<file path="config.mk">
export PLATFORM = ihp-sg13g2
export DESIGN_NAME = rx_edge_monitor
export DESIGN_NICKNAME = d
export VERILOG_FILES = /design/src/rtl/rx_edge_pkg.sv /design/src/rtl/rx_edge_chan.sv /design/src/rtl/rx_edge_monitor.sv
export SDC_FILE = /design/constraint.sdc
export NUM_CORES = 1
export LEC_CHECK = 0
export ABC_CLOCK_PERIOD_IN_PS = 1240
export BUFFER_PORTS_ARGS = -buffer_cell sg13g2_buf_2
export CAP_MARGIN = 10
export CORE_ASPECT_RATIO = 1.2
export CORE_UTILIZATION = 54
export CTS_CLUSTER_SIZE = 7
export DETAILED_ROUTE_END_ITERATION = 10
export GPL_ROUTABILITY_DRIVEN = 1
export MAX_ROUTING_LAYER = Metal4
export PLACE_DENSITY = 0.89
export SYNTH_ARGS = -nofsm -noshare
export SYNTH_HDL_FRONTEND = slang
export SYNTH_HIERARCHICAL = 1
export SYNTH_SLANG_ARGS = --single-unit
</file>
<file path="constraint.sdc">
create_clock -name clk -period 1.24 [get_ports clk]
set_input_delay 0.062 -clock clk [delete_from_list [all_inputs] [get_ports clk]]
set_output_delay 0.062 -clock clk [all_outputs]
set_load 0.02 [all_outputs]
</file>
<file path="src/rtl/rx_edge_pkg.sv">
// Shared types and default constants for the RX line edge monitor.
//   edge_mode_t   : per-channel edge qualification mode
//   DEF_*         : default parameter values used by rx_edge_monitor
//   qualify()     : turns a raw filtered-level change into a qualified edge
package rx_edge_pkg;

    typedef enum logic [1:0] {
        EDGE_OFF  = 2'b00,
        EDGE_RISE = 2'b01,
        EDGE_FALL = 2'b10,
        EDGE_ANY  = 2'b11
    } edge_mode_t;

    localparam int unsigned DEF_NUM_CH      = 2;
    localparam int unsigned DEF_SYNC_STAGES = 2;   // legal 2..4
    localparam int unsigned DEF_FILT_CYCLES = 3;   // legal 1..15
    localparam int unsigned DEF_CNT_W       = 8;
    localparam logic [1:0]  DEF_IDLE_VAL    = 2'b01; // D+ idles 1, D- idles 0

    // Wide enough for a filter count up to FILT_CYCLES-1 = 14.
    localparam int unsigned FILT_CNT_W = 4;

    function automatic logic qualify(input edge_mode_t mode,
                                     input logic       filt,
                                     input logic       prev);
        logic raw;
        raw = filt ^ prev;
        case (mode)
            EDGE_RISE: qualify = raw & filt;
            EDGE_FALL: qualify = raw & ~filt;
            EDGE_ANY:  qualify = raw;
            default:   qualify = 1'b0;
        endcase
    endfunction

endpackage

</file>
<file path="src/rtl/rx_edge_chan.sv">
// One channel of the RX edge monitor: input synchronizer, glitch filter,
// edge qualification, sticky flag and saturating edge counter.
//   clk, n_rst   : clock, asynchronous active-low reset
//   d_in         : raw asynchronous line input
//   edge_mode    : 00 off, 01 rise, 10 fall, 11 any
//   clr          : write-1-to-clear for edge_sticky / edge_cnt
//   filt_out     : synchronized, filtered line level
//   d_edge       : one-cycle qualified edge pulse (combinational)
//   edge_sticky  : set on qualified edge, held until clr
//   edge_cnt     : saturating qualified-edge count
module rx_edge_chan
    import rx_edge_pkg::*;
#(
    parameter int unsigned SYNC_STAGES = DEF_SYNC_STAGES,
    parameter int unsigned FILT_CYCLES = DEF_FILT_CYCLES,
    parameter int unsigned CNT_W       = DEF_CNT_W,
    parameter logic        IDLE_BIT    = 1'b0
) (
    input  logic             clk,
    input  logic             n_rst,
    input  logic             d_in,
    input  logic [1:0]       edge_mode,
    input  logic             clr,
    output logic             filt_out,
    output logic             d_edge,
    output logic             edge_sticky,
    output logic [CNT_W-1:0] edge_cnt
);

    localparam logic [FILT_CNT_W-1:0] FILT_LAST = FILT_CNT_W'(FILT_CYCLES - 1);
    localparam logic [CNT_W-1:0]      CNT_MAX   = '1;

    logic [SYNC_STAGES-1:0] sync_q;
    logic                   sync;
    logic [FILT_CNT_W-1:0]  filt_cnt;
    logic                   filt_prev;

    always_ff @(posedge clk or negedge n_rst) begin
        if (!n_rst) begin
            sync_q <= {SYNC_STAGES{IDLE_BIT}};
        end else begin
            sync_q <= {sync_q[SYNC_STAGES-2:0], d_in};
        end
    end

    assign sync = sync_q[SYNC_STAGES-1];

    // Level changes only after FILT_CYCLES consecutive mismatching samples;
    // any matching sample restarts the count.
    always_ff @(posedge clk or negedge n_rst) begin
        if (!n_rst) begin
            filt_cnt  <= '0;
            filt_out  <= IDLE_BIT;
            filt_prev <= IDLE_BIT;
        end else begin
            filt_prev <= filt_out;
            if (sync == filt_out) begin
                filt_cnt <= '0;
            end else if (filt_cnt == FILT_LAST) begin
                filt_out <= sync;
                filt_cnt <= '0;
            end else begin
                filt_cnt <= filt_cnt + 1'b1;
            end
        end
    end

    assign d_edge = qualify(edge_mode_t'(edge_mode), filt_out, filt_prev);

    // A clear coinciding with an edge keeps that edge so none is lost.
    always_ff @(posedge clk or negedge n_rst) begin
        if (!n_rst) begin
            edge_sticky <= 1'b0;
            edge_cnt    <= '0;
        end else if (clr) begin
            edge_sticky <= d_edge;
            edge_cnt    <= d_edge ? CNT_W'(1) : '0;
        end else if (d_edge) begin
            edge_sticky <= 1'b1;
            if (edge_cnt != CNT_MAX) begin
                edge_cnt <= edge_cnt + 1'b1;
            end
        end
    end

endmodule

</file>
<file path="src/rtl/rx_edge_monitor.sv">
// Multi-channel RX line edge monitor (ch0 = D+, ch1 = D-).
//   clk, n_rst   : clock, asynchronous active-low reset
//   d_in         : raw asynchronous line inputs, one per channel
//   edge_mode    : per-channel mode, bits [2i+1:2i] = channel i
//   clr          : per-channel write-1-to-clear for sticky and count
//   filt_out     : synchronized, glitch-filtered levels
//   d_edge       : per-channel one-cycle qualified edge pulses
//   any_edge     : OR of all d_edge bits
//   edge_sticky  : per-channel sticky edge flags
//   edge_cnt     : per-channel counts, channel i in [(i+1)*CNT_W-1:i*CNT_W]
module rx_edge_monitor
    import rx_edge_pkg::*;
#(
    parameter int unsigned       NUM_CH      = DEF_NUM_CH,
    parameter int unsigned       SYNC_STAGES = DEF_SYNC_STAGES,
    parameter int unsigned       FILT_CYCLES = DEF_FILT_CYCLES,
    parameter int unsigned       CNT_W       = DEF_CNT_W,
    parameter logic [NUM_CH-1:0] IDLE_VAL    = NUM_CH'(DEF_IDLE_VAL)
) (
    input  logic                    clk,
    input  logic                    n_rst,
    input  logic [NUM_CH-1:0]       d_in,
    input  logic [2*NUM_CH-1:0]     edge_mode,
    input  logic [NUM_CH-1:0]       clr,
    output logic [NUM_CH-1:0]       filt_out,
    output logic [NUM_CH-1:0]       d_edge,
    output logic                    any_edge,
    output logic [NUM_CH-1:0]       edge_sticky,
    output logic [NUM_CH*CNT_W-1:0] edge_cnt
);

    for (genvar i = 0; i < NUM_CH; i++) begin : g_ch
        rx_edge_chan #(
            .SYNC_STAGES (SYNC_STAGES),
            .FILT_CYCLES (FILT_CYCLES),
            .CNT_W       (CNT_W),
            .IDLE_BIT    (IDLE_VAL[i])
        ) u_chan (
            .clk         (clk),
            .n_rst       (n_rst),
            .d_in        (d_in[i]),
            .edge_mode   (edge_mode[2*i+1:2*i]),
            .clr         (clr[i]),
            .filt_out    (filt_out[i]),
            .d_edge      (d_edge[i]),
            .edge_sticky (edge_sticky[i]),
            .edge_cnt    (edge_cnt[(i+1)*CNT_W-1:i*CNT_W])
        );
    end

    assign any_edge = |d_edge;

endmodule

</file>
==> metrics.txt, run 1 <==
# TYPE chip_impl_metric gauge
chip_impl_info{name="run_status",value="finished, final reports clean"} 1
chip_impl_metric{name="first_iter_violations",unit=""} 77
chip_impl_info{name="final_common_cell",value="buf_2"} 1
chip_impl_metric{name="synth_warn",unit=""} 5
chip_impl_metric{name="detail_route.wirelength",unit="µm"} 4990
chip_impl_metric{name="gpl.final_weighted_congestion",unit=""} 0.614
chip_impl_metric{name="holdWs",unit="ns"} 0.0693
chip_impl_metric{name="row_count",unit=""} 20
chip_impl_metric{name="floorplan.die_area",unit="µm²"} 11600
chip_impl_metric{name="post_cts_setup_buffer_count",unit=""} 0
chip_impl_metric{name="fin_setup_tns",unit="ns"} 0
chip_impl_metric{name="cts.clk_slew.worst_paths",unit="ns"} 0.04
chip_impl_metric{name="pwr_density_cell",unit="nW/µm²"} 907
chip_impl_metric{name="final.min_clock_period",unit="ns"} 1.10
chip_impl_metric{name="wp_data_arrival",unit="ns"} 1.04
chip_impl_metric{name="routed_wire_per_std_cell",unit="µm"} 23.8
chip_impl_metric{name="num_cts_buffers",unit=""} 9
chip_impl_metric{name="tritoncts_num_sinks",unit=""} 34
chip_impl_metric{name="ys_seq_elements",unit=""} 34
chip_impl_metric{name="wl_metal3",unit="µm"} 1870
chip_impl_metric{name="mappedNetlistNets",unit=""} 163
chip_impl_metric{name="remaining_max_slew_budget_at_the_tightest_pin",unit="%"} 91.0
chip_impl_metric{name="dr_wl_metal4",unit="µm"} 157
chip_impl_metric{name="critPathRequiredTime",unit="ns"} 1.18
chip_impl_metric{name="synth.distinct_cells",unit=""} 30
chip_impl_metric{name="first_global_vias",unit=""} 1295
chip_impl_metric{name="avgSynthCellArea",unit="µm²"} 18.7
chip_impl_metric{name="grt_first_pass_wirelength",unit="µm"} 8040
chip_impl_metric{name="worstMarginPinSlew",unit="ns"} 0.226
chip_impl_info{name="grt_setup_unrepaired",value="false"} 1
chip_impl_info{name="tritoncts",value="done"} 1
chip_impl_metric{name="fanout_violations",unit=""} 0
chip_impl_metric{name="finalHoldViolCount",unit=""} 0
chip_impl_info{name="post_synth_main_area_contributors",value="dfrbpq_1 58%, a21oi_1 4.1%, nor2_1 3.3%, nor3_1 3.2%, and4_1 2.5%"} 1
chip_impl_metric{name="n_diodes",unit=""} 0
chip_impl_metric{name="detail_routed_via_count_per_cell",unit=""} 6.04
chip_impl_metric{name="post_synth_inst_count",unit=""} 153
chip_impl_metric{name="number_of_buffers_on_the_longest_clock_path",unit=""} 2
chip_impl_metric{name="p_leak",unit="nW"} 120
chip_impl_info{name="worstSetupEndpointType",value="output port"} 1
chip_impl_metric{name="die_w",unit="µm"} 101
chip_impl_metric{name="grt_start_max_net_pins",unit=""} 9
chip_impl_metric{name="num_vias",unit=""} 1269
chip_impl_metric{name="fmaxAchievable",unit="MHz"} 910
chip_impl_metric{name="hpwlAfterDp",unit="µm"} 3840
chip_impl_metric{name="netlist_area",unit="µm²"} 2860
chip_impl_metric{name="preCtsSetupSlack",unit="ns"} 0.215
chip_impl_metric{name="timing.final.crit_share",unit="%"} 88.6
chip_impl_metric{name="antenna_violations_before_repair",unit=""} 0
chip_impl_metric{name="drive_above_1_share",unit="%"} 25.2
chip_impl_metric{name="y_dimension_of_the_die",unit="µm"} 115
chip_impl_metric{name="finClkSkew",unit="ns"} 0.00456
chip_impl_info{name="final_cell_mix",value="35 x buf_2, 33 x dfrbpq_1, 18 x inv_1"} 1
chip_impl_metric{name="timing_max_transition_violations_final",unit=""} 0
chip_impl_metric{name="grt_util_all_layers",unit="%"} 9.01
chip_impl_metric{name="p_total",unit="mW"} 3.09
chip_impl_metric{name="areaGrowthSynthToFinish",unit="%"} 19.4
chip_impl_metric{name="postRouteAntennaNets",unit=""} 0
chip_impl_metric{name="worst-path-max-fanout",unit=""} 7
chip_impl_metric{name="worst_skew_pair.late_latency",unit="ns"} 0.21
chip_impl_metric{name="cap_viol_max_count",unit=""} 0
chip_impl_metric{name="final_nets",unit=""} 216
chip_impl_metric{name="wl_metal2",unit="µm"} 2960
chip_impl_metric{name="gr-total-overflow",unit=""} 0
chip_impl_metric{name="initial_core_util",unit="%"} 57.4
chip_impl_metric{name="dr.pass1.iters",unit=""} 5
chip_impl_metric{name="ioPinCount",unit=""} 33
chip_impl_metric{name="remaining_routing_drc_violations",unit=""} 0
chip_impl_info{name="hold_class",value="in2async"} 1
chip_impl_metric{name="cts.htree.levels",unit=""} 3
chip_impl_metric{name="final.setup.worst_slack",unit="ns"} 0.142
chip_impl_info{name="synth_top_cell_by_area",value="dfrbpq_1"} 1
chip_impl_metric{name="timing.final.setup_violations",unit=""} 0
chip_impl_metric{name="finalCoreUtilization",unit="%"} 68.6
chip_impl_metric{name="port_buffers",unit=""} 32
chip_impl_metric{name="floorplan.core_area",unit="µm²"} 4970
chip_impl_metric{name="synth_top_area_share",unit="%"} 58.3
chip_impl_info{name="crit_path_start_kind",value="flip-flop"} 1
chip_impl_info{name="timing_worst_setup_path_type",value="reg2out"} 1
chip_impl_info{name="clock_tree.root_cell",value="buf_4"} 1
chip_impl_metric{name="well_tap_count",unit=""} 0
chip_impl_metric{name="synth.yosys.seq_area_share",unit="%"} 58.3
chip_impl_metric{name="ir_drop",unit="mV"} 4.15
-- final cells by class --
class | count | area [µm²]
Clock inverter | 6 | 32.7
Clock buffer | 9 | 131
Timing Repair Buffer | 44 | 419
Multi-Input combinational cell | 104 | 1080
Sequential cell | 34 | 1670
Inverter | 13 | 76.2
Fill cell | 225 | 1560
-- worst max-delay path, stage by stage (launching register included) --
cell	delay, ns
dfrbpq_2	0.22
nand3b_1	0.12
and2_2	0.15
inv_4	0.05
buf_2	0.11
or2_1	0.08
buf_2	0.09
-- cells by family after synthesis --
group,share of synthesized area (%)
AND/OR/NAND/NOR,24.4
flip-flops,58.3
buffers and inverters,3.75
XOR/XNOR,3.05
AO/OA/AOI/OAI,7.81
multiplexers,2.67
-- final timing paths --
path                                                from                         end  slack [ns]  depth (start not counted)
worst max-delay path             g_ch[1].u_chan/filt_out                    any_edge        0.14                          6
worst min-delay path                               n_rst  g_ch[1].u_chan/edge_cnt[5]        0.07                          1
worst max register to register   g_ch[0].u_chan/filt_out  g_ch[0].u_chan/edge_cnt[6]        0.24                          4
worst min register to register  g_ch[0].u_chan/sync_q[0]    g_ch[0].u_chan/sync_q[1]        0.20                          0
max in group asynchronous                          n_rst  g_ch[0].u_chan/edge_cnt[3]        0.79                          3
min in group clk                            edge_mode[0]  g_ch[0].u_chan/edge_sticky        0.12                          3
-- metrics by stage --
stage	cells	area (µm²)
after floorplan	153	2860
final	210	3410
after detailed placement	191	3180
after global placement	191	3180
after CTS	210	3410
after global routing	210	3410
-- synthesized netlist by cell type, drive strengths merged --
cell type,count
a21o,1
a21oi,15
a221oi,1
a22oi,2
and2,3
and3,6
and4,5
buf,2
dfrbpq,34
inv,13
mux2,4
nand2,8
nand2b,4
nand3,7
nand3b,4
nand4,5
nor2,13
nor2b,4
nor3,11
o21ai,3
or2,2
xnor2,2
xor2,4
-- state kept, by name (all words and copies together) (netlist names) --
| register | count |
|---|---|
| g_ch.u_chan/edge_cnt | 16 |
| g_ch.u_chan/edge_sticky | 2 |
| g_ch.u_chan/filt_cnt | 8 |
| g_ch.u_chan/filt_out | 2 |
| g_ch.u_chan/filt_prev | 2 |
| g_ch.u_chan/sync_q | 4 |
-- repair_timing --
action,CTS,global route
gates resized for setup,0,2
setup endpoints to repair,0,1
hold endpoints to repair,4,0
hold buffers,4,0
-- report_power, final --
| part | total (mW) | internal [mW] | switching, mW |
|---|---|---|---|
| registers | 1.91 | 1.78 | 0.130 |
| logic | 0.644 | 0.293 | 0.351 |
| clock network | 0.537 | 0.280 | 0.257 |
| total | 3.09 | 2.35 | 0.738 |
-- routing by layer --
| metal | up-vias | share of wire (%) | global-route usage, % |
|---|---|---|---|
| Metal3 | 38 | 38 | 8.21 |
| Metal5 | - | 0 | - |
| Metal4 | 0 | 3.1 | 0 |
| Metal1 | 669 | - | - |
| Metal2 | 562 | 59 | 19.2 |
Note: power is estimated with default switching activity, not from simulation.
==> inputs of run 2 (changes only) <==
CORE_ASPECT_RATIO = default   (was 1.2)
PLACE_DENSITY = 0.8   (was 0.89)
RECOVER_POWER = 100   (was default)
==> run 2 against run 1 <==
Against the previous run:
- core utilization decreased by 0.69 points
- sequential cell count unchanged
- sequential share of layout area rose by 1.2 points
- clock skew rose by 0.00055 ns
- via count barely moved
- highest routed layer unchanged
==> metrics.txt, run 2 (synthesized netlist as in run 1, its figures left out) <==
# TYPE chip_impl_metric gauge
chip_impl_info{name="crit_slowest_cell",value="dfrbpq_2"} 1
chip_impl_metric{name="floorplan.core_area",unit="µm²"} 4900
chip_impl_metric{name="dr_wl_metal4",unit="µm"} 188
chip_impl_info{name="final_cell_mix",value="33 x dfrbpq_1, 29 x buf_1, 18 x inv_1"} 1
chip_impl_metric{name="fin_setup_tns",unit="ns"} 0
chip_impl_metric{name="largest_register_ffs",unit=""} 16
chip_impl_info{name="worstSetupEndpointType",value="output port"} 1
chip_impl_metric{name="final_cell_area",unit="µm²"} 3330
chip_impl_metric{name="grt_use_metal3",unit="%"} 8.76
chip_impl_metric{name="floorplan.die_area",unit="µm²"} 11600
chip_impl_metric{name="postRouteAntennaNets",unit=""} 0
chip_impl_info{name="worst_path_most_repeated_cell",value="buf_2"} 1
chip_impl_metric{name="ir_drop",unit="mV"} 5.56
chip_impl_metric{name="row_count",unit=""} 18
chip_impl_info{name="worstPathCellList",value="nand3b_1, and2_1, inv_4, buf_2, or2_1, buf_2"} 1
chip_impl_metric{name="number_of_buffers_on_the_longest_clock_path",unit=""} 2
chip_impl_metric{name="ioPinCount",unit=""} 33
chip_impl_metric{name="gr-total-overflow",unit=""} 0
chip_impl_metric{name="worstMarginPinSlew",unit="ns"} 0.227
chip_impl_metric{name="timing.final.crit_share",unit="%"} 89.5
chip_impl_metric{name="num_vias",unit=""} 1270
chip_impl_metric{name="pwr_density_cell",unit="nW/µm²"} 916
chip_impl_metric{name="finClkSkew",unit="ns"} 0.00512
chip_impl_metric{name="well_tap_count",unit=""} 0
chip_impl_info{name="gr-max-usage-layer",value="Metal2"} 1
chip_impl_metric{name="areaGrowthSynthToFinish",unit="%"} 16.5
chip_impl_metric{name="worst-path-max-fanout",unit=""} 7
chip_impl_metric{name="critPathRequiredTime",unit="ns"} 1.18
chip_impl_metric{name="globalRoutemetal4Util",unit="%"} 0.127
chip_impl_metric{name="detail_route.wirelength",unit="µm"} 4790
chip_impl_metric{name="p_leak",unit="nW"} 115
chip_impl_metric{name="slowest_delay",unit="ns"} 0.22
chip_impl_metric{name="fanout_violations",unit=""} 0
chip_impl_metric{name="initial_core_util",unit="%"} 58.3
chip_impl_metric{name="num_cts_buffers",unit=""} 9
chip_impl_info{name="largest_register",value="g_ch.u_chan/edge_cnt"} 1
chip_impl_metric{name="final.setup.worst_slack",unit="ns"} 0.130
chip_impl_metric{name="hpwlAfterDp",unit="µm"} 3720
chip_impl_info{name="timing_worst_setup_path_type",value="reg2out"} 1
chip_impl_info{name="clock_tree.root_cell",value="buf_4"} 1
chip_impl_metric{name="detail_routed_via_count_per_cell",unit=""} 6.11
chip_impl_info{name="grt_setup_unrepaired",value="false"} 1
chip_impl_metric{name="cts.htree.levels",unit=""} 3
chip_impl_metric{name="grt_start_max_net_pins",unit=""} 9
chip_impl_metric{name="wp_data_arrival",unit="ns"} 1.05
chip_impl_metric{name="first_iter_violations",unit=""} 120
chip_impl_metric{name="wl_metal2",unit="µm"} 2590
chip_impl_info{name="layout_top_registers",value="g_ch.u_chan/edge_cnt: 16 flops, g_ch.u_chan/filt_cnt: 8 flops, g_ch.u_chan/sync_q: 4 flops"} 1
chip_impl_metric{name="preCtsSetupSlack",unit="ns"} 0.220
chip_impl_metric{name="grt_util_all_layers",unit="%"} 8.70
chip_impl_metric{name="final.min_clock_period",unit="ns"} 1.11
chip_impl_metric{name="tritoncts_num_sinks",unit=""} 34
chip_impl_info{name="tritoncts",value="done"} 1
chip_impl_metric{name="antenna_violations_before_repair",unit=""} 0
chip_impl_info{name="hold_class",value="in2reg"} 1
chip_impl_metric{name="drive_above_1_share",unit="%"} 11.5
chip_impl_metric{name="timing.final.setup_violations",unit=""} 0
chip_impl_metric{name="placement.cell_area",unit="µm²"} 3170
chip_impl_metric{name="routed_wire_per_std_cell",unit="µm"} 23.0
chip_impl_metric{name="finalHoldViolCount",unit=""} 0
chip_impl_info{name="run_status",value="finished, final reports clean"} 1
chip_impl_metric{name="gpl.final_weighted_congestion",unit=""} 0.624
chip_impl_metric{name="post_cts_setup_buffer_count",unit=""} 0
chip_impl_metric{name="cts.clk_slew.worst_paths",unit="ns"} 0.04
chip_impl_metric{name="final_nets",unit=""} 214
chip_impl_metric{name="die_w",unit="µm"} 108
chip_impl_metric{name="timing_max_transition_violations_final",unit=""} 0
chip_impl_metric{name="global_route.usage.metal2",unit="%"} 17.2
chip_impl_info{name="critical_path.top_delay_family",value="simple AND/OR/NAND/NOR gates"} 1
chip_impl_info{name="crit_path_start_kind",value="flip-flop"} 1
chip_impl_metric{name="path_buf_inv",unit=""} 3
chip_impl_metric{name="worst_skew_pair.late_latency",unit="ns"} 0.22
chip_impl_metric{name="grt_first_pass_wirelength",unit="µm"} 7710
chip_impl_metric{name="cap_viol_max_count",unit=""} 0
chip_impl_metric{name="fillerInstances",unit=""} 244
chip_impl_metric{name="remaining_routing_drc_violations",unit=""} 0
chip_impl_metric{name="remaining_max_slew_budget_at_the_tightest_pin",unit="%"} 90.9
chip_impl_metric{name="fmaxAchievable",unit="MHz"} 901
chip_impl_metric{name="port_buffers",unit=""} 32
chip_impl_info{name="final_common_cell",value="dfrbpq_1"} 1
chip_impl_metric{name="n_diodes",unit=""} 0
chip_impl_metric{name="wl_metal3",unit="µm"} 2010
chip_impl_metric{name="y_dimension_of_the_die",unit="µm"} 108
chip_impl_metric{name="first_global_vias",unit=""} 1253
chip_impl_metric{name="dr.pass1.iters",unit=""} 4
run 2: final timing paths:
kind	depth (start not counted)	endpoint	slack (ns)	from
setup / recovery	6	any_edge	0.13	g_ch[1].u_chan/filt_out
hold / removal	3	g_ch[0].u_chan/edge_sticky	0.10	clr[0]
min in group asynchronous	1	g_ch[1].u_chan/edge_cnt[3]	0.11	n_rst
setup reg to reg	4	g_ch[0].u_chan/edge_cnt[3]	0.19	g_ch[0].u_chan/filt_out
max in group asynchronous	3	g_ch[0].u_chan/edge_cnt[1]	0.59	n_rst
hold reg to reg	0	g_ch[1].u_chan/sync_q[1]	0.20	g_ch[1].u_chan/sync_q[0]
run 2: metrics by stage:
step	instances	total power [mW]	utilization, %	hold slack, ns
floorplan	153	2.34	-	0.0942
global placement	190	2.52	64.7	0.156
detailed placement	190	2.55	64.7	0.158
CTS	208	3.10	69.0	0.0499
global route	208	3.19	67.9	0.102
finish	208	3.05	67.9	0.101
run 2: area by class of cell:
class | count | area (µm²) | area share [%]
clock buffers | 9 | 131 | 3.93
clock inverters | 6 | 32.7 | 0.982
inverters | 13 | 76.2 | 2.29
multi-input cells | 104 | 1070 | 32.1
flip-flops and latches | 34 | 1670 | 50.1
repair buffers | 42 | 350 | 10.5
run 2: where the power goes:
group / internal (mW) / switching (mW)
Combinational: 0.260 / 0.336
Sequential: 1.78 / 0.127
Clock: 0.280 / 0.264
run 2: timing repair:
action / CTS / global route
endpoints found under the hold margin: 3 / 0
setup endpoints to repair: 0 / 1
resized for setup: 0 / 2
hold buffers: 3 / 0
run 2: worst reg2reg max path, stage by stage, from the launching register on:
cell	delay, ns
dfrbpq_1	0.23
nand3b_1	0.20
a21oi_1	0.22
nand4_1	0.16
a22oi_1	0.11
run 2: per-layer routing:
metal / part of all wire, % / up-vias
Metal3: 42 / 43
Metal5: 0 / -
Metal2: 54 / 561
Metal4: 3.9 / 0
Metal1: - / 666
